This design was run with a modified .lib file in place of the original IHP SG13G2 PDK's. Gate delays, capacitances and power were changed (see the excerpt below), so these are not the results of the original IHP SG13G2. The PDK's .lef, .gds and wire RC files are unchanged.

[src/rtl/uart_mmio_pkg.sv]
// Shared definitions for the memory-mapped UART controller: register map,
// STATUS/CTRL bit positions, and the TX/RX state encodings.
package uart_mmio_pkg;

  // Register select values taken from addr[3:2]
  localparam logic [1:0] REG_DATA   = 2'd0;
  localparam logic [1:0] REG_STATUS = 2'd1;
  localparam logic [1:0] REG_CTRL   = 2'd2;
  localparam logic [1:0] REG_RSVD   = 2'd3;

  // STATUS bit positions
  localparam int ST_RX_NEMPTY = 0;
  localparam int ST_RX_FULL   = 1;
  localparam int ST_TX_FULL   = 2;
  localparam int ST_TX_EMPTY  = 3;
  localparam int ST_TX_ACTIVE = 4;
  localparam int ST_RX_OVR    = 5;
  localparam int ST_TX_OVF    = 6;

  // CTRL bit positions
  localparam int CTRL_RX_IE = 0;
  localparam int CTRL_TX_IE = 1;
  localparam int CTRL_W     = 2;

  typedef enum logic [1:0] {
    TX_IDLE      = 2'd0,
    TX_LOAD      = 2'd1,
    TX_WAIT_BUSY = 2'd2,
    TX_WAIT_DONE = 2'd3
  } tx_state_t;

  typedef enum logic {
    RX_IDLE = 1'b0,
    RX_CLR  = 1'b1
  } rx_state_t;

  // Packs the individual status flags into the 32-bit STATUS read value.
  function automatic logic [31:0] status_word(
    input logic rx_nempty,
    input logic rx_full,
    input logic tx_full,
    input logic tx_empty,
    input logic tx_active,
    input logic rx_ovr,
    input logic tx_ovf
  );
    logic [31:0] v;
    v               = '0;
    v[ST_RX_NEMPTY] = rx_nempty;
    v[ST_RX_FULL]   = rx_full;
    v[ST_TX_FULL]   = tx_full;
    v[ST_TX_EMPTY]  = tx_empty;
    v[ST_TX_ACTIVE] = tx_active;
    v[ST_RX_OVR]    = rx_ovr;
    v[ST_TX_OVF]    = tx_ovf;
    return v;
  endfunction

endpackage

[src/rtl/uart_mmio_ctrl_if.sv]
// CPU-side bus of the UART controller: select/write strobe, address, data
// in both directions and the level interrupt back to the CPU.
interface uart_mmio_ctrl_if;
  logic        cs;
  logic        we;
  logic [3:0]  addr;
  logic [31:0] wdata;
  logic [31:0] rdata;
  logic        irq;

  modport master (output cs, output we, output addr, output wdata,
                  input  rdata, input irq);
  modport slave  (input  cs, input we, input addr, input wdata,
                  output rdata, output irq);
endinterface

[src/rtl/uart_mmio_ctrl_sync_fifo.sv]
// Single-clock FIFO with one extra pointer bit for full/empty detection.
// A push while full is accepted only if a pop frees a slot in the same cycle.
module sync_fifo #(
  parameter int DATA_W = 8,
  parameter int DEPTH  = 16
) (
  input  logic              i_clk,
  input  logic              i_rst_n,
  input  logic              i_push,
  input  logic              i_pop,
  input  logic [DATA_W-1:0] i_din,
  output logic [DATA_W-1:0] o_head,
  output logic              o_full,
  output logic              o_empty
);

  localparam int AW = $clog2(DEPTH);

  logic [AW:0]       r_wr_ptr;
  logic [AW:0]       r_rd_ptr;
  logic [DATA_W-1:0] r_mem [DEPTH];
  logic              w_do_push;
  logic              w_do_pop;

  assign o_empty   = (r_wr_ptr == r_rd_ptr);
  assign o_full    = (r_wr_ptr[AW] != r_rd_ptr[AW]) &&
                     (r_wr_ptr[AW-1:0] == r_rd_ptr[AW-1:0]);
  assign w_do_pop  = i_pop & ~o_empty;
  assign w_do_push = i_push & (~o_full | w_do_pop);
  assign o_head    = r_mem[r_rd_ptr[AW-1:0]];

  // Pointer update; both pointers wrap naturally through the extra MSB
  always_ff @(posedge i_clk or negedge i_rst_n) begin
    if (!i_rst_n) begin
      r_wr_ptr <= '0;
      r_rd_ptr <= '0;
    end else begin
      if (w_do_push) r_wr_ptr <= r_wr_ptr + 1'b1;
      if (w_do_pop)  r_rd_ptr <= r_rd_ptr + 1'b1;
    end
  end

  // Storage write; contents need no reset since the pointers gate visibility
  always_ff @(posedge i_clk) begin
    if (w_do_push) r_mem[r_wr_ptr[AW-1:0]] <= i_din;
  end

endmodule

[src/rtl/uart_mmio_ctrl.sv]
// Memory-mapped UART controller: bus decode, register file, TX and RX
// sequencing FSMs around two FIFOs, and a registered level interrupt.
//
//   state         | meaning
//   TX_IDLE       | waiting for a queued byte while the uart is not busy
//   TX_LOAD       | pop byte, present it on uart_din, pulse uart_enable
//   TX_WAIT_BUSY  | waiting for the uart to acknowledge via tx_busy=1
//   TX_WAIT_DONE  | frame in flight, waiting for tx_busy=0
//   RX_IDLE       | waiting for uart_rdy; captures the byte on its rise
//   RX_CLR        | rdy_clr pulsed, waiting for uart_rdy to drop
module uart_mmio_ctrl
  import uart_mmio_pkg::*;
#(
  parameter int FIFO_DEPTH = 16,
  parameter int DATA_W     = 8
) (
  input  logic              clock_50MHZ,
  input  logic              reset_n,
  uart_mmio_ctrl_if.slave   bus,
  output logic [DATA_W-1:0] uart_din,
  output logic              uart_enable,
  input  logic              uart_tx_busy,
  input  logic              uart_rdy,
  input  logic [DATA_W-1:0] uart_dout,
  output logic              uart_rdy_clr
);

  logic              w_wr;
  logic              w_rd;
  logic [1:0]        w_sel;
  logic              w_unused;

  logic              w_tx_push;
  logic              w_tx_pop;
  logic [DATA_W-1:0] w_tx_head;
  logic              w_tx_full;
  logic              w_tx_empty;
  logic              w_rx_push;
  logic              w_rx_pop;
  logic [DATA_W-1:0] w_rx_head;
  logic              w_rx_full;
  logic              w_rx_empty;

  logic              w_tx_ovf_set;
  logic              w_rx_ovr_set;
  logic              w_sts_wr;
  logic              w_ctrl_wr;
  logic              w_tx_start;
  logic [31:0]       w_status;

  tx_state_t         r_tx_state;
  tx_state_t         w_tx_next;
  rx_state_t         r_rx_state;
  rx_state_t         w_rx_next;

  logic [DATA_W-1:0] r_uart_din;
  logic              r_uart_enable;
  logic              r_rdy_clr;
  logic [CTRL_W-1:0] r_ctrl;
  logic              r_rx_ovr;
  logic              r_tx_ovf;
  logic [31:0]       r_rdata;
  logic              r_irq;

  assign w_wr     = bus.cs & bus.we;
  assign w_rd     = bus.cs & ~bus.we;
  assign w_sel    = bus.addr[3:2];
  // Byte-lane bits and upper data bits are don't-care for this block
  assign w_unused = ^{bus.addr[1:0], bus.wdata[31:DATA_W]};

  assign w_tx_push    = w_wr & (w_sel == REG_DATA);
  assign w_rx_pop     = w_rd & (w_sel == REG_DATA) & ~w_rx_empty;
  assign w_sts_wr     = w_wr & (w_sel == REG_STATUS);
  assign w_ctrl_wr    = w_wr & (w_sel == REG_CTRL);
  // A drop only happens when no pop frees the slot in the same cycle
  assign w_tx_ovf_set = w_tx_push & w_tx_full & ~w_tx_pop;
  assign w_rx_ovr_set = w_rx_push & w_rx_full & ~w_rx_pop;
  assign w_tx_start   = (r_tx_state == TX_IDLE) && (w_tx_next == TX_LOAD);

  assign w_status = status_word(~w_rx_empty, w_rx_full, w_tx_full, w_tx_empty,
                                (r_tx_state != TX_IDLE) | ~w_tx_empty,
                                r_rx_ovr, r_tx_ovf);

  sync_fifo #(.DATA_W(DATA_W), .DEPTH(FIFO_DEPTH)) u_tx_fifo (
    .i_clk   (clock_50MHZ),
    .i_rst_n (reset_n),
    .i_push  (w_tx_push),
    .i_pop   (w_tx_pop),
    .i_din   (bus.wdata[DATA_W-1:0]),
    .o_head  (w_tx_head),
    .o_full  (w_tx_full),
    .o_empty (w_tx_empty)
  );

  sync_fifo #(.DATA_W(DATA_W), .DEPTH(FIFO_DEPTH)) u_rx_fifo (
    .i_clk   (clock_50MHZ),
    .i_rst_n (reset_n),
    .i_push  (w_rx_push),
    .i_pop   (w_rx_pop),
    .i_din   (uart_dout),
    .o_head  (w_rx_head),
    .o_full  (w_rx_full),
    .o_empty (w_rx_empty)
  );

  // TX next-state: never launch while the uart still reports busy, which
  // also protects a frame that was in flight across a reset
  always_comb begin
    w_tx_next = r_tx_state;
    w_tx_pop  = 1'b0;
    case (r_tx_state)
      TX_IDLE:      if (!w_tx_empty && !uart_tx_busy) w_tx_next = TX_LOAD;
      TX_LOAD: begin
        w_tx_pop  = 1'b1;
        w_tx_next = TX_WAIT_BUSY;
      end
      TX_WAIT_BUSY: if (uart_tx_busy)  w_tx_next = TX_WAIT_DONE;
      TX_WAIT_DONE: if (!uart_tx_busy) w_tx_next = TX_IDLE;
      default:      w_tx_next = TX_IDLE;
    endcase
  end

  // TX state and uart drive; din is latched on entry to TX_LOAD and then
  // held until the next byte is launched
  always_ff @(posedge clock_50MHZ or negedge reset_n) begin
    if (!reset_n) begin
      r_tx_state    <= TX_IDLE;
      r_uart_din    <= '0;
      r_uart_enable <= 1'b0;
    end else begin
      r_tx_state    <= w_tx_next;
      r_uart_enable <= w_tx_start;
      if (w_tx_start) r_uart_din <= w_tx_head;
    end
  end

  // RX next-state: one capture per rdy assertion
  always_comb begin
    w_rx_next = r_rx_state;
    w_rx_push = 1'b0;
    case (r_rx_state)
      RX_IDLE: if (uart_rdy) begin
        w_rx_push = 1'b1;
        w_rx_next = RX_CLR;
      end
      RX_CLR:  if (!uart_rdy) w_rx_next = RX_IDLE;
      default: w_rx_next = RX_IDLE;
    endcase
  end

  // RX state and the rdy_clr pulse that follows each capture
  always_ff @(posedge clock_50MHZ or negedge reset_n) begin
    if (!reset_n) begin
      r_rx_state <= RX_IDLE;
      r_rdy_clr  <= 1'b0;
    end else begin
      r_rx_state <= w_rx_next;
      r_rdy_clr  <= w_rx_push;
    end
  end

  // CTRL register and sticky error flags; a same-cycle set beats a W1C clear
  always_ff @(posedge clock_50MHZ or negedge reset_n) begin
    if (!reset_n) begin
      r_ctrl   <= '0;
      r_rx_ovr <= 1'b0;
      r_tx_ovf <= 1'b0;
    end else begin
      if (w_ctrl_wr) r_ctrl <= bus.wdata[CTRL_W-1:0];
      if (w_rx_ovr_set)
        r_rx_ovr <= 1'b1;
      else if (w_sts_wr && bus.wdata[ST_RX_OVR])
        r_rx_ovr <= 1'b0;
      if (w_tx_ovf_set)
        r_tx_ovf <= 1'b1;
      else if (w_sts_wr && bus.wdata[ST_TX_OVF])
        r_tx_ovf <= 1'b0;
    end
  end

  // Registered read mux; holds the previous value when no read is issued
  always_ff @(posedge clock_50MHZ or negedge reset_n) begin
    if (!reset_n) begin
      r_rdata <= '0;
    end else if (w_rd) begin
      case (w_sel)
        REG_DATA:   r_rdata <= w_rx_empty ? '0 : {{(32-DATA_W){1'b0}}, w_rx_head};
        REG_STATUS: r_rdata <= w_status;
        REG_CTRL:   r_rdata <= {{(32-CTRL_W){1'b0}}, r_ctrl};
        default:    r_rdata <= '0;
      endcase
    end
  end

  // Level interrupt: RX data waiting, or TX fully drained and idle
  always_ff @(posedge clock_50MHZ or negedge reset_n) begin
    if (!reset_n) begin
      r_irq <= 1'b0;
    end else begin
      r_irq <= (r_ctrl[CTRL_RX_IE] & ~w_rx_empty) |
               (r_ctrl[CTRL_TX_IE] & w_tx_empty & (r_tx_state == TX_IDLE));
    end
  end

  assign bus.rdata    = r_rdata;
  assign bus.irq      = r_irq;
  assign uart_din     = r_uart_din;
  assign uart_enable  = r_uart_enable;
  assign uart_rdy_clr = r_rdy_clr;

endmodule
[src/flat_wrapper.sv]
// flat-port wrapper written by rule: the top's interface ports become plain ports
module uart_mmio_ctrl_flat import uart_mmio_pkg::*;
#(
  parameter int FIFO_DEPTH = 16,
  parameter int DATA_W     = 8
)
  (clock_50MHZ, reset_n, uart_din, uart_enable, uart_tx_busy, uart_rdy, uart_dout, uart_rdy_clr, bus_cs, bus_we, bus_addr, bus_wdata, bus_rdata, bus_irq);
  uart_mmio_ctrl_if bus_i ();
  input  logic clock_50MHZ;
  input  logic reset_n;
  output logic [DATA_W-1:0] uart_din;
  output logic uart_enable;
  input  logic uart_tx_busy;
  input  logic uart_rdy;
  input  logic [DATA_W-1:0] uart_dout;
  output logic uart_rdy_clr;
  input wire logic [$bits(bus_i.cs)-1:0] bus_cs;
  input wire logic [$bits(bus_i.we)-1:0] bus_we;
  input wire logic [$bits(bus_i.addr)-1:0] bus_addr;
  input wire logic [$bits(bus_i.wdata)-1:0] bus_wdata;
  output wire logic [$bits(bus_i.rdata)-1:0] bus_rdata;
  output wire logic [$bits(bus_i.irq)-1:0] bus_irq;
  assign bus_i.cs = bus_cs;
  assign bus_i.we = bus_we;
  assign bus_i.addr = bus_addr;
  assign bus_i.wdata = bus_wdata;
  assign bus_rdata = bus_i.rdata;
  assign bus_irq = bus_i.irq;
  uart_mmio_ctrl #(.FIFO_DEPTH(FIFO_DEPTH), .DATA_W(DATA_W)) u_core (.clock_50MHZ(clock_50MHZ), .reset_n(reset_n), .bus(bus_i), .uart_din(uart_din), .uart_enable(uart_enable), .uart_tx_busy(uart_tx_busy), .uart_rdy(uart_rdy), .uart_dout(uart_dout), .uart_rdy_clr(uart_rdy_clr));
endmodule
[config.mk]
export PLATFORM = ihp-sg13g2
export DESIGN_NAME = uart_mmio_ctrl_flat
export DESIGN_NICKNAME = d
export VERILOG_FILES = /design/src/rtl/uart_mmio_pkg.sv /design/src/rtl/uart_mmio_ctrl_if.sv /design/src/rtl/uart_mmio_ctrl_sync_fifo.sv /design/src/rtl/uart_mmio_ctrl.sv /design/src/flat_wrapper.sv
export SDC_FILE = /design/constraint.sdc
export NUM_CORES = 1
export LEC_CHECK = 0
export ABC_AREA = 1
export BUFFER_PORTS_ARGS = -buffer_cell sg13g2_buf_4
export CAP_MARGIN = 10
export CORE_ASPECT_RATIO = 2
export CORE_UTILIZATION = 45
export CTS_BUF_LIST = sg13g2_buf_4 sg13g2_buf_8
export CTS_CLUSTER_DIAMETER = 40
export DETAILED_ROUTE_END_ITERATION = 10
export LIB_FILES = /design/modified/sg13g2_stdcell_typ_1p20V_25C.lib
export SLEW_MARGIN = 10
export SYNTH_ARGS = -nofsm -noshare
export SYNTH_HDL_FRONTEND = slang
export SYNTH_SLANG_ARGS = --single-unit
export TNS_END_PERCENT = 5
[constraint.sdc]
create_clock -name clock_50MHZ -period 3.5 [get_ports clock_50MHZ]
set_input_delay 0 -clock clock_50MHZ [delete_from_list [all_inputs] [get_ports clock_50MHZ]]
set_output_delay 0 -clock clock_50MHZ [all_outputs]
set_load 0.02 [all_outputs]
[ihp-sg13g2_excerpts/config.mk]
# Some lines of ihp-sg13g2/config.mk
# The design's config.mk overrides what is set with ?=.
export DONT_USE_CELLS += \
sg13g2_lgcp_1 \
sg13g2_sighold \
sg13g2_slgcp_1 \
sg13g2_dfrbp_2
export IO_PLACER_V ?= Metal2
export IO_PLACER_H ?= Metal3
export CORE_MARGIN ?= 17.5
export PLACE_DENSITY ?= 0.65
export MIN_ROUTING_LAYER    ?= Metal2
export MAX_ROUTING_LAYER    ?= Metal5
[ihp-sg13g2_excerpts/tech.lef]
# Some lines of ihp-sg13g2/lef/sg13g2_tech.lef
LAYER Metal2
  TYPE ROUTING ;
  DIRECTION VERTICAL ;
  PITCH 0.48 ;
  WIDTH 0.20 ;
END Metal2
LAYER Metal3
  TYPE ROUTING ;
  DIRECTION HORIZONTAL ;
  PITCH 0.42 ;
  WIDTH 0.20 ;
END Metal3
LAYER Metal4
  TYPE ROUTING ;
  DIRECTION VERTICAL ;
  PITCH 0.48 ;
  WIDTH 0.20 ;
END Metal4
LAYER Metal5
  TYPE ROUTING ;
  DIRECTION HORIZONTAL ;
  PITCH 0.42 ;
  WIDTH 0.20 ;
END Metal5
# Some lines of ihp-sg13g2/lef/sg13g2_stdcell.lef
SITE CoreSite
  CLASS CORE ;
  SIZE 0.48 BY 3.78 ;
END CoreSite
[ihp-sg13g2_excerpts/setRC.tcl]
# Some lines of ihp-sg13g2/setRC.tcl
# kohm/um and pF/um, for estimates until the routed wires are extracted.
set_layer_rc -layer Metal2 -resistance 2.53519E-03 -capacitance 1.69121E-04
set_layer_rc -layer Metal3 -resistance 1.54329E-03 -capacitance 1.82832E-04
set_layer_rc -layer Metal4 -resistance 6.31424E-04 -capacitance 1.66454E-04
set_layer_rc -layer Metal5 -resistance 6.84051E-04 -capacitance 8.57431E-05
set_wire_rc -signal -resistance 2.07259E-03 -capacitance 1.73072E-04
set_wire_rc -clock -resistance 2.48603E-03 -capacitance 1.44812E-04
[ihp-sg13g2_excerpts/modified/cells.lib]
/* modified .lib: these are not the original PDK's values */
/* Excerpt of the modified library that the flow read. Cells: for some kinds of gate, the type with
   the most total area after synthesis of the first run. It also covers part of the worst setup path
   after synthesis of the first run. Some of that path's arcs have their delay table, with only the
   index points near the path's slews and loads. Of an arc's conditions, only those that set its
   delay on the path are kept. The other tables are samples, cut to their first index points.
   Everything else is left out. */
/* /design/modified/sg13g2_stdcell_typ_1p20V_25C.lib (modified) */
library (sg13g2_stdcell_typ_1p20V_25C) {
  delay_model : table_lookup;
  capacitive_load_unit (1,pf);
  leakage_power_unit : "1pW";
  time_unit : "1ns";
  voltage_unit : "1V";
  nom_voltage : 1.2;
  power_lut_template (POWER_7x7ds1) {
    variable_1 : input_transition_time;
    variable_2 : total_output_net_capacitance;
  }
  lu_table_template (TIMING_DELAY_7x7ds1) {
    variable_1 : input_net_transition;
    variable_2 : total_output_net_capacitance;
  }
  power_lut_template (passive_POWER_7x1ds1) {
    variable_1 : input_transition_time;
  }
  cell (sg13g2_a21oi_1) {
    area : 9.072;
    cell_leakage_power : 87.0025;
    pin (Y) {
      direction : "output";
      function : "!((A1*A2)+B1)";
      timing () {
        related_pin : "A1";
        timing_sense : negative_unate;
        timing_type : combinational;
        cell_rise (TIMING_DELAY_7x7ds1) {
          index_1 ("0.0186, 0.0966, 0.174");
          index_2 ("0.001, 0.0234, 0.039");
          values ( \
            "0.0637979, 0.243036, 0.365481", \
            "0.098801, 0.28718, 0.410202", \
            "0.117962, 0.324295, 0.448882" \
          );
        }
      }
    }
    pin (A1) {
      direction : "input";
      capacitance : 0.00313448;
    }
    pin (A2) {
      direction : "input";
      capacitance : 0.00317147;
    }
    pin (B1) {
      direction : "input";
      capacitance : 0.00299342;
    }
  }
  cell (sg13g2_and3_1) {
    area : 12.7008;
    cell_leakage_power : 65.9979;
    pin (X) {
      direction : "output";
      function : "(A*B*C)";
      timing () {
        related_pin : "A";
        timing_sense : positive_unate;
        timing_type : combinational;
        cell_rise (TIMING_DELAY_7x7ds1) {
          index_1 ("0.0186, 0.0966");
          index_2 ("0.001, 0.0234");
          values ( \
            "0.114174, 0.210195", \
            "0.154559, 0.251229" \
          );
        }
      }
    }
    pin (A) {
      direction : "input";
      capacitance : 0.00258643;
    }
    pin (B) {
      direction : "input";
      capacitance : 0.0025647;
    }
    pin (C) {
      direction : "input";
      capacitance : 0.00257293;
    }
  }
  cell (sg13g2_buf_4) {
    area : 14.5152;
    pin (X) {
      direction : "output";
      function : "A";
      timing () {
        related_pin : "A";
        timing_sense : positive_unate;
        timing_type : combinational;
        cell_fall (TIMING_DELAY_7x7ds1) {
          index_1 ("0.0186, 0.0966");
          index_2 ("0.001, 0.0936, 0.156");
          values ( \
            "0.0780558, 0.158308, 0.202574", \
            "0.124806, 0.206319, 0.250781" \
          );
        }
      }
    }
    pin (A) {
      direction : "input";
      capacitance : 0.00366513;
    }
  }
  cell (sg13g2_buf_8) {
    area : 23.5872;
    cell_leakage_power : 533.371;
    pin (X) {
      direction : "output";
      function : "A";
      internal_power () {
        related_pin : "A";
        rise_power (POWER_7x7ds1) {
          index_1 ("0.0186, 0.0966, 0.174");
          index_2 ("0.001, 0.1872");
          values ( \
            "0.0354298, 0.0394818", \
            "0.0347318, 0.0375357", \
            "0.035168, 0.0369489" \
          );
        }
      }
    }
    pin (A) {
      direction : "input";
      capacitance : 0.00848012;
    }
  }
  cell (sg13g2_dfrbpq_1) {
    area : 48.9888;
    cell_leakage_power : 275.679;
    pin (Q) {
      direction : "output";
      function : "IQ";
      timing () {
        related_pin : "CLK";
        timing_sense : non_unate;
        timing_type : rising_edge;
        cell_rise (TIMING_DELAY_7x7ds1) {
          index_1 ("0.0186, 0.0966");
          index_2 ("0.001, 0.0234");
          values ( \
            "0.215711, 0.305747", \
            "0.267559, 0.358389" \
          );
        }
      }
    }
    pin (CLK) {
      direction : "input";
      capacitance : 0.00315744;
      internal_power () {
        rise_power (passive_POWER_7x1ds1) {
          index_1 ("0.0186, 0.0966, 0.174");
          values ( \
            "0.00718042, 0.00692933, 0.00694648" \
          );
        }
      }
    }
    pin (D) {
      direction : "input";
      capacitance : 0.00161837;
    }
    pin (RESET_B) {
      direction : "input";
      capacitance : 0.00579879;
    }
    ff (IQ,IQN) {
      clear : "RESET_B'";
      clocked_on : "CLK";
      next_state : "D";
    }
  }
  cell (sg13g2_inv_1) {
    area : 5.4432;
    cell_leakage_power : 39.692;
    pin (Y) {
      direction : "output";
      function : "!(A)";
    }
    pin (A) {
      direction : "input";
      capacitance : 0.00240866;
    }
  }
  cell (sg13g2_inv_4) {
    area : 10.8864;
    pin (Y) {
      direction : "output";
      function : "!(A)";
      timing () {
        related_pin : "A";
        timing_sense : negative_unate;
        timing_type : combinational;
        cell_rise (TIMING_DELAY_7x7ds1) {
          index_1 ("0.0186, 0.0966, 0.174");
          index_2 ("0.001, 0.0936, 0.156");
          values ( \
            "0.021723, 0.109732, 0.166161", \
            "0.0403858, 0.164871, 0.223483", \
            "0.0493622, 0.208442, 0.274099" \
          );
        }
      }
    }
    pin (A) {
      direction : "input";
      capacitance : 0.00942572;
    }
  }
  cell (sg13g2_mux2_1) {
    area : 18.144;
    cell_leakage_power : 108.389;
    pin (X) {
      direction : "output";
      function : "(!S*A0)+(S*A1)";
      timing () {
        related_pin : "A0";
        timing_sense : positive_unate;
        timing_type : combinational;
        cell_rise (TIMING_DELAY_7x7ds1) {
          index_1 ("0.0186, 0.0966");
          index_2 ("0.001, 0.0234, 0.039");
          values ( \
            "0.099536, 0.188509, 0.244435", \
            "0.144279, 0.233672, 0.289719" \
          );
        }
      }
    }
    pin (A0) {
      direction : "input";
      capacitance : 0.00311422;
    }
    pin (A1) {
      direction : "input";
      capacitance : 0.00323076;
    }
    pin (S) {
      direction : "input";
      capacitance : 0.00565635;
    }
  }
  cell (sg13g2_nand2_1) {
    area : 7.2576;
    cell_leakage_power : 69.8712;
    pin (Y) {
      direction : "output";
      function : "!(A*B)";
    }
    pin (A) {
      direction : "input";
      capacitance : 0.00288593;
    }
    pin (B) {
      direction : "input";
      capacitance : 0.00297812;
    }
  }
  cell (sg13g2_nand3_1) {
    area : 9.072;
    pin (Y) {
      direction : "output";
      function : "!(A*B*C)";
      timing () {
        related_pin : "A";
        timing_sense : negative_unate;
        timing_type : combinational;
        cell_fall (TIMING_DELAY_7x7ds1) {
          index_1 ("0.0966, 0.174");
          index_2 ("0.001, 0.0234");
          values ( \
            "0.0687264, 0.21491", \
            "0.0847769, 0.249806" \
          );
        }
      }
    }
    pin (A) {
      direction : "input";
      capacitance : 0.00287977;
    }
    pin (B) {
      direction : "input";
      capacitance : 0.00300949;
    }
    pin (C) {
      direction : "input";
      capacitance : 0.00297917;
    }
  }
  cell (sg13g2_nor2_1) {
    area : 7.2576;
    cell_leakage_power : 46.4372;
    pin (Y) {
      direction : "output";
      function : "!(A+B)";
      internal_power () {
        related_pin : "B";
        rise_power (POWER_7x7ds1) {
          index_1 ("0.0186, 0.0966");
          index_2 ("0.001, 0.0234, 0.039");
          values ( \
            "0.00143851, 0.00170757, 0.00170918", \
            "0.00138479, 0.00154445, 0.00156732" \
          );
        }
      }
    }
    pin (A) {
      direction : "input";
      capacitance : 0.00264539;
    }
    pin (B) {
      direction : "input";
      capacitance : 0.00253958;
    }
  }
  cell (sg13g2_nor2_2) {
    area : 10.8864;
    pin (Y) {
      direction : "output";
      function : "!(A+B)";
      timing () {
        related_pin : "B";
        timing_sense : negative_unate;
        timing_type : combinational;
        cell_rise (TIMING_DELAY_7x7ds1) {
          index_1 ("0.0186, 0.0966");
          index_2 ("0.001, 0.0234, 0.039");
          values ( \
            "0.0242275, 0.0774674, 0.113081", \
            "0.0402362, 0.103929, 0.140342" \
          );
        }
      }
    }
    pin (A) {
      direction : "input";
      capacitance : 0.00504889;
    }
    pin (B) {
      direction : "input";
      capacitance : 0.00487576;
    }
  }
  cell (sg13g2_o21ai_1) {
    area : 9.072;
    cell_leakage_power : 59.5208;
    pin (Y) {
      direction : "output";
      function : "!((A1+A2)*B1)";
      timing () {
        related_pin : "A1";
        timing_sense : negative_unate;
        timing_type : combinational;
        cell_rise (TIMING_DELAY_7x7ds1) {
          index_1 ("0.0186, 0.0966");
          index_2 ("0.001, 0.0234");
          values ( \
            "0.0969202, 0.324259", \
            "0.138255, 0.371246" \
          );
        }
      }
    }
    pin (A1) {
      direction : "input";
      capacitance : 0.00414701;
    }
    pin (A2) {
      direction : "input";
      capacitance : 0.00410894;
    }
    pin (B1) {
      direction : "input";
      capacitance : 0.00394784;
    }
  }
  cell (sg13g2_tiehi) {
    area : 7.2576;
    cell_leakage_power : 54.5821;
    pin (L_HI) {
      direction : "output";
      function : "1";
    }
  }
  cell (sg13g2_xnor2_1) {
    area : 14.5152;
    cell_leakage_power : 105.174;
    pin (Y) {
      direction : "output";
      function : "!(A^B)";
    }
    pin (A) {
      direction : "input";
      capacitance : 0.00607153;
    }
    pin (B) {
      direction : "input";
      capacitance : 0.00549537;
    }
  }
  cell (sg13g2_xor2_1) {
    area : 14.5152;
    pin (X) {
      direction : "output";
      function : "(A^B)";
      timing () {
        related_pin : "A";
        timing_sense : positive_unate;
        timing_type : combinational;
        when : "!B";
        cell_rise (TIMING_DELAY_7x7ds1) {
          index_1 ("0.0186, 0.0966");
          index_2 ("0.001, 0.0234");
          values ( \
            "0.0632152, 0.180963", \
            "0.0956578, 0.21281" \
          );
        }
      }
    }
    pin (A) {
      direction : "input";
      capacitance : 0.00620489;
    }
    pin (B) {
      direction : "input";
      capacitance : 0.00554646;
    }
  }
}
The following results are with the modified .lib, not the original.
# Yosys cells after proc, flatten, opt, wreduce, memory -nomap -nowiden
# Memories as Yosys holds them, arrays and structs flattened. A register that Yosys moved wholly into a read port is not among the register bits.
# Index checks and enable logic that the tools add are counted.
# classes
addsub,4
n_eq_ne,12
mux,17
n_bitwise,29
n_reduce_logical,14
# op_table
op,n
32-bit case mux with 3 select lines,1
"5-bit by 1-bit adder with 5-bit output, second input constant",4
1-bit bitwise AND,18
1-bit 2-to-1 mux,11
5-bit == test,2
4-bit == test,2
8-bit 2-to-1 mux,1
2-bit case mux with 4 select lines,1
1-bit NOT,7
"2-bit by 1-bit == test with 1-bit output, second input constant",3
"2-bit == test, second input constant",3
1-bit logical AND,6
2-bit 2-to-1 mux,3
2-bit nonzero test,3
2-bit zero test,2
1-bit OR,4
1-bit zero test,3
1-bit inequality test,2
# word_totals
regBits,62
ramBits,256
in_bits,50
out_inout_bits,43
word_cells,91
memories,2
# mem_list
name,words,word_bits,read_ports,rd_clocked_by_memory_dff,write_ports,line,rtl
u_core.u_rx_fifo.r_mem,16,8,1,0,1,uart_mmio_ctrl_sync_fifo.sv:21,logic [DATA_W-1:0] r_mem [DEPTH];
u_core.u_tx_fifo.r_mem,16,8,1,1,1,uart_mmio_ctrl_sync_fifo.sv:21,

# Depth between registers and ports, before layout
# Gate-level depths: netlist of the first run.
# depth
word_depth,9
ltp_mapped,15

# Cells and area by module
# A second synthesis of the first run with hierarchy kept.
# hier_totals
cells_unflattened,2002
area_unflattened_um2,29395.1
# by_module_without_submodules
mod,n_inst,cells_each,area_each_um2,seq_area_each_um2
sync_fifo at u_core.u_rx_fifo,1,915,13464.7,6760.5
sync_fifo at u_core.u_tx_fifo,1,913,13464.7,6760.5
uart_mmio_ctrl,1,174,2465.8,1273.7

# Worst setup path before layout of the first run
# No wires, ideal clock.
# synth_timing
path_kind,flip-flop to flip-flop
start,reg u_core.u_tx_fifo.r_wr_ptr[0]
end,mem u_core.u_tx_fifo.r_mem[5][2]
setup_time_ps,163
t_arrival_ps,1135
t_required_ps,3337
setup_slack_ps,2202
stages_incl_launch_ff,14
n_path_buf,3
cell_sequence,dfrbpq_1 -> buf_8 -> xor2_1 -> nor2_1 -> nand3_1 -> nor2_2 -> inv_4 -> nor2_2 -> nor2_2 -> nand3_1 -> buf_8 -> buf_4 -> nor3_1 -> nor2_1
# synth_via
elab_chain_len,7
elab_cells_between_ends,10
# synth_lines
element,line,rtl
"start, declared",uart_mmio_ctrl_sync_fifo.sv:19,logic [AW:0] r_wr_ptr;
"start signal, assigned",uart_mmio_ctrl_sync_fifo.sv:38,if (w_do_push) r_wr_ptr <= r_wr_ptr + 1'b1;
5-bit == test / 4-bit == test (equally long branches),"uart_mmio_ctrl_sync_fifo.sv:25, uart_mmio_ctrl_sync_fifo.sv:27",
1-bit NOT / 1-bit logical AND (equally long branches),"uart_mmio_ctrl_sync_fifo.sv:28, uart_mmio_ctrl_sync_fifo.sv:26",
1-bit bitwise AND / 1-bit NOT (equally long branches),"uart_mmio_ctrl_sync_fifo.sv:28, uart_mmio_ctrl_sync_fifo.sv:29",
1-bit OR,uart_mmio_ctrl_sync_fifo.sv:29,assign w_do_push = i_push & (~o_full | w_do_pop);
1-bit bitwise AND,uart_mmio_ctrl_sync_fifo.sv:29,
1-bit 2-to-1 mux,uart_mmio_ctrl_sync_fifo.sv:45,if (w_do_push) r_mem[r_wr_ptr[AW-1:0]] <= i_din;
1-bit 2-to-1 mux (not written as such),uart_mmio_ctrl_sync_fifo.sv:45,
"end, declared",uart_mmio_ctrl_sync_fifo.sv:21,
# Several ways; a longest one is shown, not always the timed one.

# Worst setup path after layout of the first run
# layout_timing
start,in bus_addr[3]
end,mem u_core.u_tx_fifo.r_mem[5][4]
# layout_via
elab_chain_len,5
# layout_lines
element,line,rtl
"start, declared",flat_wrapper.sv:19,input wire logic [$bits(bus_i.addr)-1:0] bus_addr;
2-bit zero test,uart_mmio_ctrl.sv:71,assign w_tx_push = w_wr & (w_sel == REG_DATA);
1-bit bitwise AND,uart_mmio_ctrl.sv:71,
1-bit bitwise AND,uart_mmio_ctrl_sync_fifo.sv:29,
1-bit 2-to-1 mux,uart_mmio_ctrl_sync_fifo.sv:45,
1-bit 2-to-1 mux (not written as such),uart_mmio_ctrl_sync_fifo.sv:45,
# Every way passes these cells.

# The excerpt's cells in the synthesized netlist of the first run
# synth_cells_by_type
cell,n,area_um2
dfrbpq_1,302,14794.6
nor2_1,844,6125.4
buf_8,32,754.8
inv_1,113,615.1
xnor2_1,23,333.8
nand2_1,41,297.6
buf_4,13,188.7
a21oi_1,20,181.4
o21ai_1,18,163.3
nor2_2,14,152.4
inv_4,13,141.5
nand3_1,10,90.7
xor2_1,4,58.1
mux2_1,1,18.1
and3_1,1,12.7
tiehi,1,7.3
types not in the excerpt (17),555,5172.8
all cells,2005,29108.4

# Worst setup path after synthesis of the first run, arc by arc
# No wires, ideal clock.
# synth_path_start
path_kind,flip-flop to flip-flop
launch_clock_arrival_ns,0.0000
# synth_path_arcs
cell,pins,edges,in_slew_ns,fanout,output_load_pF,cell_delay_ns
dfrbpq_1,CLK -> Q,rise -> rise,0.0000,1,0.0086,0.2339
buf_8,A -> X,rise -> rise,0.0640,6,0.0205,0.1070
xor2_1,A -> X,rise -> rise,0.0323,1,0.0026,0.0774
nor2_1,A -> Y,rise -> fall,0.0448,1,0.0028,0.0302
nand3_1,A -> Y,fall -> rise,0.0196,2,0.0076,0.0444
nor2_2,B -> Y,rise -> fall,0.0534,1,0.0093,0.0326
inv_4,A -> Y,fall -> rise,0.0297,3,0.0102,0.0336
nor2_2,B -> Y,rise -> fall,0.0262,2,0.0071,0.0232
nor2_2,B -> Y,fall -> rise,0.0268,6,0.0267,0.0877
nand3_1,A -> Y,rise -> fall,0.1022,1,0.0083,0.1182
buf_8,A -> X,fall -> fall,0.1024,9,0.0344,0.1426
buf_4,A -> X,fall -> fall,0.0389,10,0.0246,0.1107
nor3_1,C -> Y,fall -> rise,0.0426,1,0.0026,0.0603
nor2_1,A -> Y,rise -> fall,0.0658,1,0.0016,0.0334
# synth_capture
t_arrival_ns,1.1354
t_required_ns,3.3375
setup_slack_ns,2.2021

The following results are with the modified .lib, not the original.
==> out/qor.yml, run 1 <==
clocking:
  post-cts-setup-buffers: 0
  cts_tree: "done"
  cts-htree-levels: 3
  cts_made_buffers: 51
  cts.repair.resized: 0
  clockBufferDepth: 3
  clk_latency_ns: 0.41
  clk_pin_slew_ns: 0.04
  cts.sinks: 302
  cts_root_buf: "buf_8"
drt:
  drc: 0
  firstDrtPassIters: 5
  first_iter_violations: 1109
  routed_wl_um: 63900
  vias_per_cell: 5.72
  vias: 13800
  wire_per_inst_um: 26.5
  antenna_left: 0
timing:
  period_minus_slack_ns: 2.80
  fin_worst_skew_ns: 0.0242
  final_max_slew_viol_count: 0
  setup_ws_ns: 0.701
  drv_fanout: 0
  worst_pin_slew_ns: 0.395
  hold_viol_final: 0
  slew_headroom: 0.843
  fin_setup_tns_ns: 0
  period_share: 0.800
  max_freq_ghz: 0.357
  setup_viol: 0
  fin_hold_ws_ns: 0.195
  rsz0062_at_grt: "no"
setup_path:
  r2r_cells: 13
  cp.arrival_ns: 3.03
  max_stage_delay_ns: 0.57
  critPathCaptureType: "register"
  r2r-start: "u_core.u_rx_fifo.r_rd_ptr[0]$_DFFE_PN0P_"
  crit_fanout: 8
  r2r_setup_slack_ns: 0.79
  crit_path_cell_trace: "dlygate4sd3_1 -> buf_4 -> nor2_1 -> dlygate4sd3_1 -> nand3_1 -> dlygate4sd3_1 -> nor2_2 -> nand3_1 -> buf_1 -> buf_1 -> buf_1 -> nor2_2 -> nor2_1 -> nor2_1"
  reg2reg_to: "u_core.bus.rdata[0]$_DFFE_PN0P_"
  worst-setup-path-type: "input pin to register"
  worstPathRequired_ns: 3.73
  crit_path_top_delay_cell: "dlygate4sd3_1"
  critical_path.startpoint_type: "input pin"
die:
  start_util: 0.456
  nWellTaps: 0
  dieWidth_um: 215
  io_pins: 93
  die_h_um: 395
  rows: 94
  fp.dieArea_um2: 84800
  placeableCoreArea_um2: 63800
synthesis:
  synth_area_um2: 29100
  synthXorXnorAreaFrac: 0.0135
  yosys.area_share.simple: 0.376
  synth_comb_area_leader: "simple AND/OR/NAND/NOR gates"
  syn_area_per_cell_um2: 14.5
  muxShareOfSynthArea: 0.000623
  synth-seq-cells: 302
  synth_cells: 2005
  seq_area_frac_synth: 0.508
  yosysUniqueCellTypes: 33
  synth-compound-area-share: 0.0135
  yosysWarningCount: 1
  synth-main-ff-cell: "dfrbpq_1"
worst_hold_path:
  hp-start: "uart_rdy"
  hp-class: "input pin to register"
  holdPathEnd: "u_core.r_rx_state$_DFF_PN0_"
  min_path_cells: 2
global_routing:
  gr-total-overflow: 0
  grt_pass1_wl_um: 96100
  grt_pass1_vias: 13200
  grt_max_degree: 9
  antenna_found_initial: 0
  grt_usage: 0.101
placement:
  dpl-instance-area_um2: 31000
  pre_cts_ws_ns: 1.27
  portBuffers: 42
  hpwl_um: 50400
  gp_congestion: 0.493
finish:
  syn2layout_area_growth_pct: 13.6
  antenna_cells: 0
  drive_gt1_frac: 0.0775
  fin_nets: 2446
  stdcell_area_um2: 33100
  final_util: 0.518
power_and_ir_drop:
  p_per_area_nw_per_um2: 319
  p_leak_nw: 1790
  peakVddDrop_mv: 4.88
outcome:
  outcome: "complete, no violations"
flow_run:
  maxCapViolations: 0
[cells in the mapped netlist (8+ instances only)]
master      n  area [um^2]
nor2_1    844         6130
dfrbpq_1  302        14800
nor3_1    195         1770
nor2b_1   155         1410
inv_1     113          615
buf_1      89          646
nor4_1     46          501
nand2_1    41          298
buf_8      32          755
xnor2_1    23          334
a21oi_1    20          181
nor3_2     19          310
o21ai_1    18          163
nor2_2     14          152
buf_4      13          189
inv_4      13          142
buf_2      12          109
nand3_1    10         90.7
inv_2       9         65.3
nand2_2     8         87.1
nor2b_2     8          102
[power by group]
group | switching [mW] | internal, mW
clock | 1.01 | 1.30
sequential | 0.518 | 4.36
combinational | 2.25 | 1.10
total | 3.77 | 6.76
[layer usage]
layer | vias up | wire (um) | GRT usage
Metal1 | 6987 | - | -
Metal2 | 6366 | 38000 | 0.299
Metal3 | 444 | 20800 | 0.114
Metal4 | 9 | 5120 | 0.00953
Metal5 | - | 33 | 0
[worst max-delay path: cells and delay by family]
kind                   cells  cell delay (ns)
buffers and inverters      7             2.27
AND/OR/NAND/NOR            7             0.74
[flip-flops by register name (all words and copies together), names as in the netlist, 2 cells and up]
name	cells
u_core.u_rx_fifo.r_mem	128
u_core.u_tx_fifo.r_mem	128
u_core.bus.rdata	8
u_core.uart_din	8
u_core.u_rx_fifo.r_rd_ptr	5
u_core.u_rx_fifo.r_wr_ptr	5
u_core.u_tx_fifo.r_rd_ptr	5
u_core.u_tx_fifo.r_wr_ptr	5
u_core.r_ctrl	2
u_core.r_tx_state	2
[metrics by stage]
step	total power, mW	cells
finish	10.5	2414
global route	11.2	2414
CTS	10.5	2414
detailed placement	8.22	2316
global placement	8.13	2316
floorplan	6.98	2283
[final cells by class]
type,count,area [um^2]
repair buffers,206,2040
clock buffers,66,1520
clock inverters,5,61.7
multi-input cells,1418,11700
fillers,3849,30700
tie cells,280,2030
inverters,137,858
flip-flops and latches,302,14800
[kinds of logic (layout without fill, tap and decap cells)]
family / count (synthesis) / count (layout)
flops: 302 / 302
buf+inv: 283 / 414
simple gates: 1348 / 1348
xor+xnor: 27 / 27
compound gates: 42 / 42
mux: 1 / 1
other cells: 2 / 280
[repair_timing]
action / 4_1_cts / 5_1_grt
hold buffers: 27 / 0
setup endpoints to repair: 0 / 0
hold endpoints to repair: 115 / 0
[layout by cell type, fill, tap and decap left out, types with 2 or more instances in the layout]
master | synthesis | final
nand4_1 | 3 | 3
tiehi | 1 | 256
nor3_1 | 195 | 195
a21o_1 | 3 | 3
inv_1 | 113 | 113
buf_8 | 32 | 62
o21ai_1 | 18 | 18
buf_4 | 13 | 46
nor4_1 | 46 | 46
nand2_1 | 41 | 41
nor2b_2 | 8 | 8
inv_4 | 13 | 17
dlygate4sd3_1 | 0 | 27
xnor2_1 | 23 | 23
nor3_2 | 19 | 19
buf_1 | 89 | 137
nand2b_1 | 2 | 2
nor2_1 | 844 | 844
nor2b_1 | 155 | 155
xor2_1 | 4 | 4
nor2_2 | 14 | 14
inv_2 | 9 | 9
inv_8 | 2 | 3
nand2_2 | 8 | 8
nand3_1 | 10 | 10
a21oi_1 | 20 | 20
dfrbpq_1 | 302 | 302
tielo | 1 | 24
[worst max-delay path by stage]
stage                                        startpoint                                     end  slack [ns]  depth (start not counted)
2_1_floorplan  u_core.u_tx_fifo.r_wr_ptr[0]$_DFFE_PN0P_  u_core.u_tx_fifo.r_mem[5][2]$_DFFE_PP_        2.20                         13
3_3_place_gp   u_core.u_rx_fifo.r_rd_ptr[0]$_DFFE_PN0P_         u_core.bus.rdata[6]$_DFFE_PN0P_        1.30                         12
3_5_place_dp   u_core.u_rx_fifo.r_rd_ptr[0]$_DFFE_PN0P_         u_core.bus.rdata[5]$_DFFE_PN0P_        1.27                         12
4_1_cts                                     bus_addr[3]  u_core.u_tx_fifo.r_mem[5][4]$_DFFE_PP_        0.71                         14
5_1_grt                                     bus_addr[2]  u_core.u_tx_fifo.r_mem[5][3]$_DFFE_PP_        0.57                         14
6_report                                    bus_addr[3]  u_core.u_tx_fifo.r_mem[5][4]$_DFFE_PP_        0.70                         14
Note: power is estimated with default switching activity, not from simulation.
==> run 2: changes to the inputs <==
Settings changed: PLACE_DENSITY set to 0.66.
Clock period 3.5 ns to 2.5 ns, I/O delays scaled along.
The following results are with the modified .lib, not the original.
==> run 2 against run 1 <==
  * Global-route usage barely moved
  * Via count grew 0.36%
  * Register-to-register slack got worse by 0.20 ns
  * Sequential power grew 41%
  * Setup slack got worse by 0.24 ns
  * Utilization increased by 0.25 points
  * Highest routed layer unchanged
  * Flip-flop and latch count unchanged
  * Largest power group unchanged
  * Design area is 0.48% higher
  * First-iteration DRC count fell by 8.1%
  * Total power rose by 42%
  * Routed wire length up 0.36%
==> out/qor.yml, run 2 (synthesized netlist as in run 1, its figures left out) <==
die:
  dieWidth_um: 215  # unchanged
  placeableCoreArea_um2: 63800  # unchanged
  start_util: 0.456  # unchanged
  rows: 94  # unchanged
  nWellTaps: 0  # unchanged
  die_h_um: 395  # unchanged
  fp.dieArea_um2: 84800  # unchanged
  io_pins: 93  # unchanged
setup_path:
  worst-setup-path-type: "input pin to register"
  crit_path_top_delay_cell: "dlygate4sd3_1"
  max_stage_delay_ns: 0.53  # -0.04 ns
  r2r-start: "u_core.u_rx_fifo.r_rd_ptr[0]$_DFFE_PN0P_"
  startpoint: "bus_addr[2]"
  r2r_cells: 11  # -2
  crit_fanout: 8  # unchanged
  critPathCaptureType: "register"
  critical_path.startpoint_type: "input pin"
  cp.arrival_ns: 2.29  # -0.74 ns
  worstPathRequired_ns: 2.75  # -0.98 ns
  crit_path_cell_trace: "dlygate4sd3_1 -> buf_4 -> nor2_1 -> nand3_1 -> dlygate4sd3_1 -> nor2_2 -> nand3_1 -> buf_2 -> buf_1 -> nor3_1 -> nor2_1"
finish:
  fin_nets: 2451  # +0.20%
  drive_gt1_frac: 0.0825  # +0.00501
  syn2layout_area_growth_pct: 14.1
  antenna_cells: 0  # unchanged
  final_common_cell: "nor2_1"
  finalNonFillerCells: 2425  # +0.46%
  final_cell_mix: "nor2_1, dfrbpq_1, tiehi, nor3_1, nor2b_1"
timing:
  setup_ws_ns: 0.457  # -0.243 ns
  final_max_slew_viol_count: 0  # unchanged
  fin_worst_skew_ns: 0.0143  # -0.00986 ns
  fin_hold_ws_ns: 0.233  # +0.0375 ns
  rsz0062_at_grt: "no"
  worst_pin_slew_ns: 0.428  # +0.0329 ns
  drv_fanout: 0  # unchanged
  period_share: 0.817
  slew_headroom: 0.829  # -0.0131
  setup_viol: 0  # unchanged
  period_minus_slack_ns: 2.04
  max_freq_ghz: 0.490
  fin_setup_tns_ns: 0  # unchanged
  hold_viol_final: 0  # unchanged
clocking:
  cts-htree-levels: 3  # unchanged
  clockBufferDepth: 3  # unchanged
  clk_latency_ns: 0.41  # about the same
  cts.repair.resized: 0  # unchanged
  post-cts-setup-buffers: 0  # unchanged
  cts_tree: "done"
  clk_pin_slew_ns: 0.04  # about the same
  cts.sinks: 302  # unchanged
  cts_root_buf: "buf_8"
  cts_made_buffers: 53  # +3.9%
placement:
  pre_cts_ws_ns: 0.625  # -0.647 ns
  portBuffers: 42  # unchanged
  gp_congestion: 0.502  # +1.8%
  hpwl_um: 51000  # +1.2%
  placedCellCount: 2320  # +0.17%
worst_hold_path:
  hp-start: "uart_rdy"
  hp-class: "input pin to register"
  min_path_cells: 2  # unchanged
global_routing:
  grt_pass1_wl_um: 95300  # -0.76%
  antenna_found_initial: 0  # unchanged
  grt_max_degree: 9  # unchanged
  gr-total-overflow: 0  # unchanged
  grt_usage: 0.101  # -0.000114
  grt_pass1_vias: 13200  # -0.27%
outcome:
  outcome: "complete, no violations"
drt:
  antenna_left: 0  # unchanged
  drc: 0  # unchanged
  wire_per_inst_um: 26.4  # about the same
  firstDrtPassIters: 5  # unchanged
  vias_per_cell: 5.71  # about the same
  vias: 13900  # +0.36%
  first_iter_violations: 1019  # -8.1%
  routed_wl_um: 64100  # +0.36%
power_and_ir_drop:
  p_total_mw: 14.9  # +42%
  p_leak_nw: 1780  # -0.24%
  peakVddDrop_mv: 6.94  # +42%
  p_per_area_nw_per_um2: 449  # +41%
flow_run:
  maxCapViolations: 0  # unchanged
run 2: cell types whose count changed in the layout (fill, tap and decap cells not counted):
cell / change
buf_4: +6
buf_2: +4
inv_8: +2
buf_1: -1
buf_8: +1
dlygate4sd3_1: -1
run 2: repair_timing:
item                                   4_1_cts  5_1_grt
hold buffers                                26        0
setup endpoints to repair                    0        0
endpoints found under the hold margin       95        0
run 2: layer usage:
| metal | track usage | wire (um) | share of wire |
|---|---|---|---|
| Metal5 | 0 | 67 | 0.0010 |
| Metal4 | 0.0220 | 6580 | 0.10 |
| Metal3 | 0.113 | 20300 | 0.32 |
| Metal2 | 0.288 | 37200 | 0.58 |
run 2: cell type report:
cell class	instances	area [um^2]
inverter	137	858
tie	280	2030
sequential	302	14800
multi-input combinational	1418	11700
fill	3781	30600
clock buffer	72	1620
clock inverter	7	98.0
timing repair buffer	209	2070
run 2: per-stage QoR:
step / util / cell area (um^2)
floorplan: - / 31100
global placement: 0.487 / 31100
detailed placement: 0.487 / 31100
CTS: 0.521 / 33200
global route: 0.521 / 33200
finish: 0.521 / 33200
run 2: path summary, 6_finish.rpt:
kind | slack [ns] | end
max | 0.46 | u_core.u_tx_fifo.r_mem[5][5]$_DFFE_PP_
min | 0.23 | u_core.r_rx_state$_DFF_PN0_
max reg2reg | 0.59 | u_core.bus.rdata[3]$_DFFE_PN0P_
min reg2reg | 0.36 | u_core.u_tx_fifo.r_mem[2][6]$_DFFE_PP_
max in group asynchronous | 1.31 | u_core.uart_enable$_DFF_PN0_
min in group asynchronous | 0.36 | u_core.u_tx_fifo.r_rd_ptr[4]$_DFFE_PN0P_
run 2: power by group:
part | switching [mW] | internal, mW | total, mW
Clock | 1.44 | 1.92 | 3.36
Combinational | 3.11 | 1.57 | 4.68
Sequential | 0.775 | 6.10 | 6.88
run 2: critical path, delay by kind of cell:
| family | cells | cell delay [ns] |
|---|---|---|
| buffers and inverters | 5 | 1.55 |
| and+or+nand+nor | 6 | 0.73 |
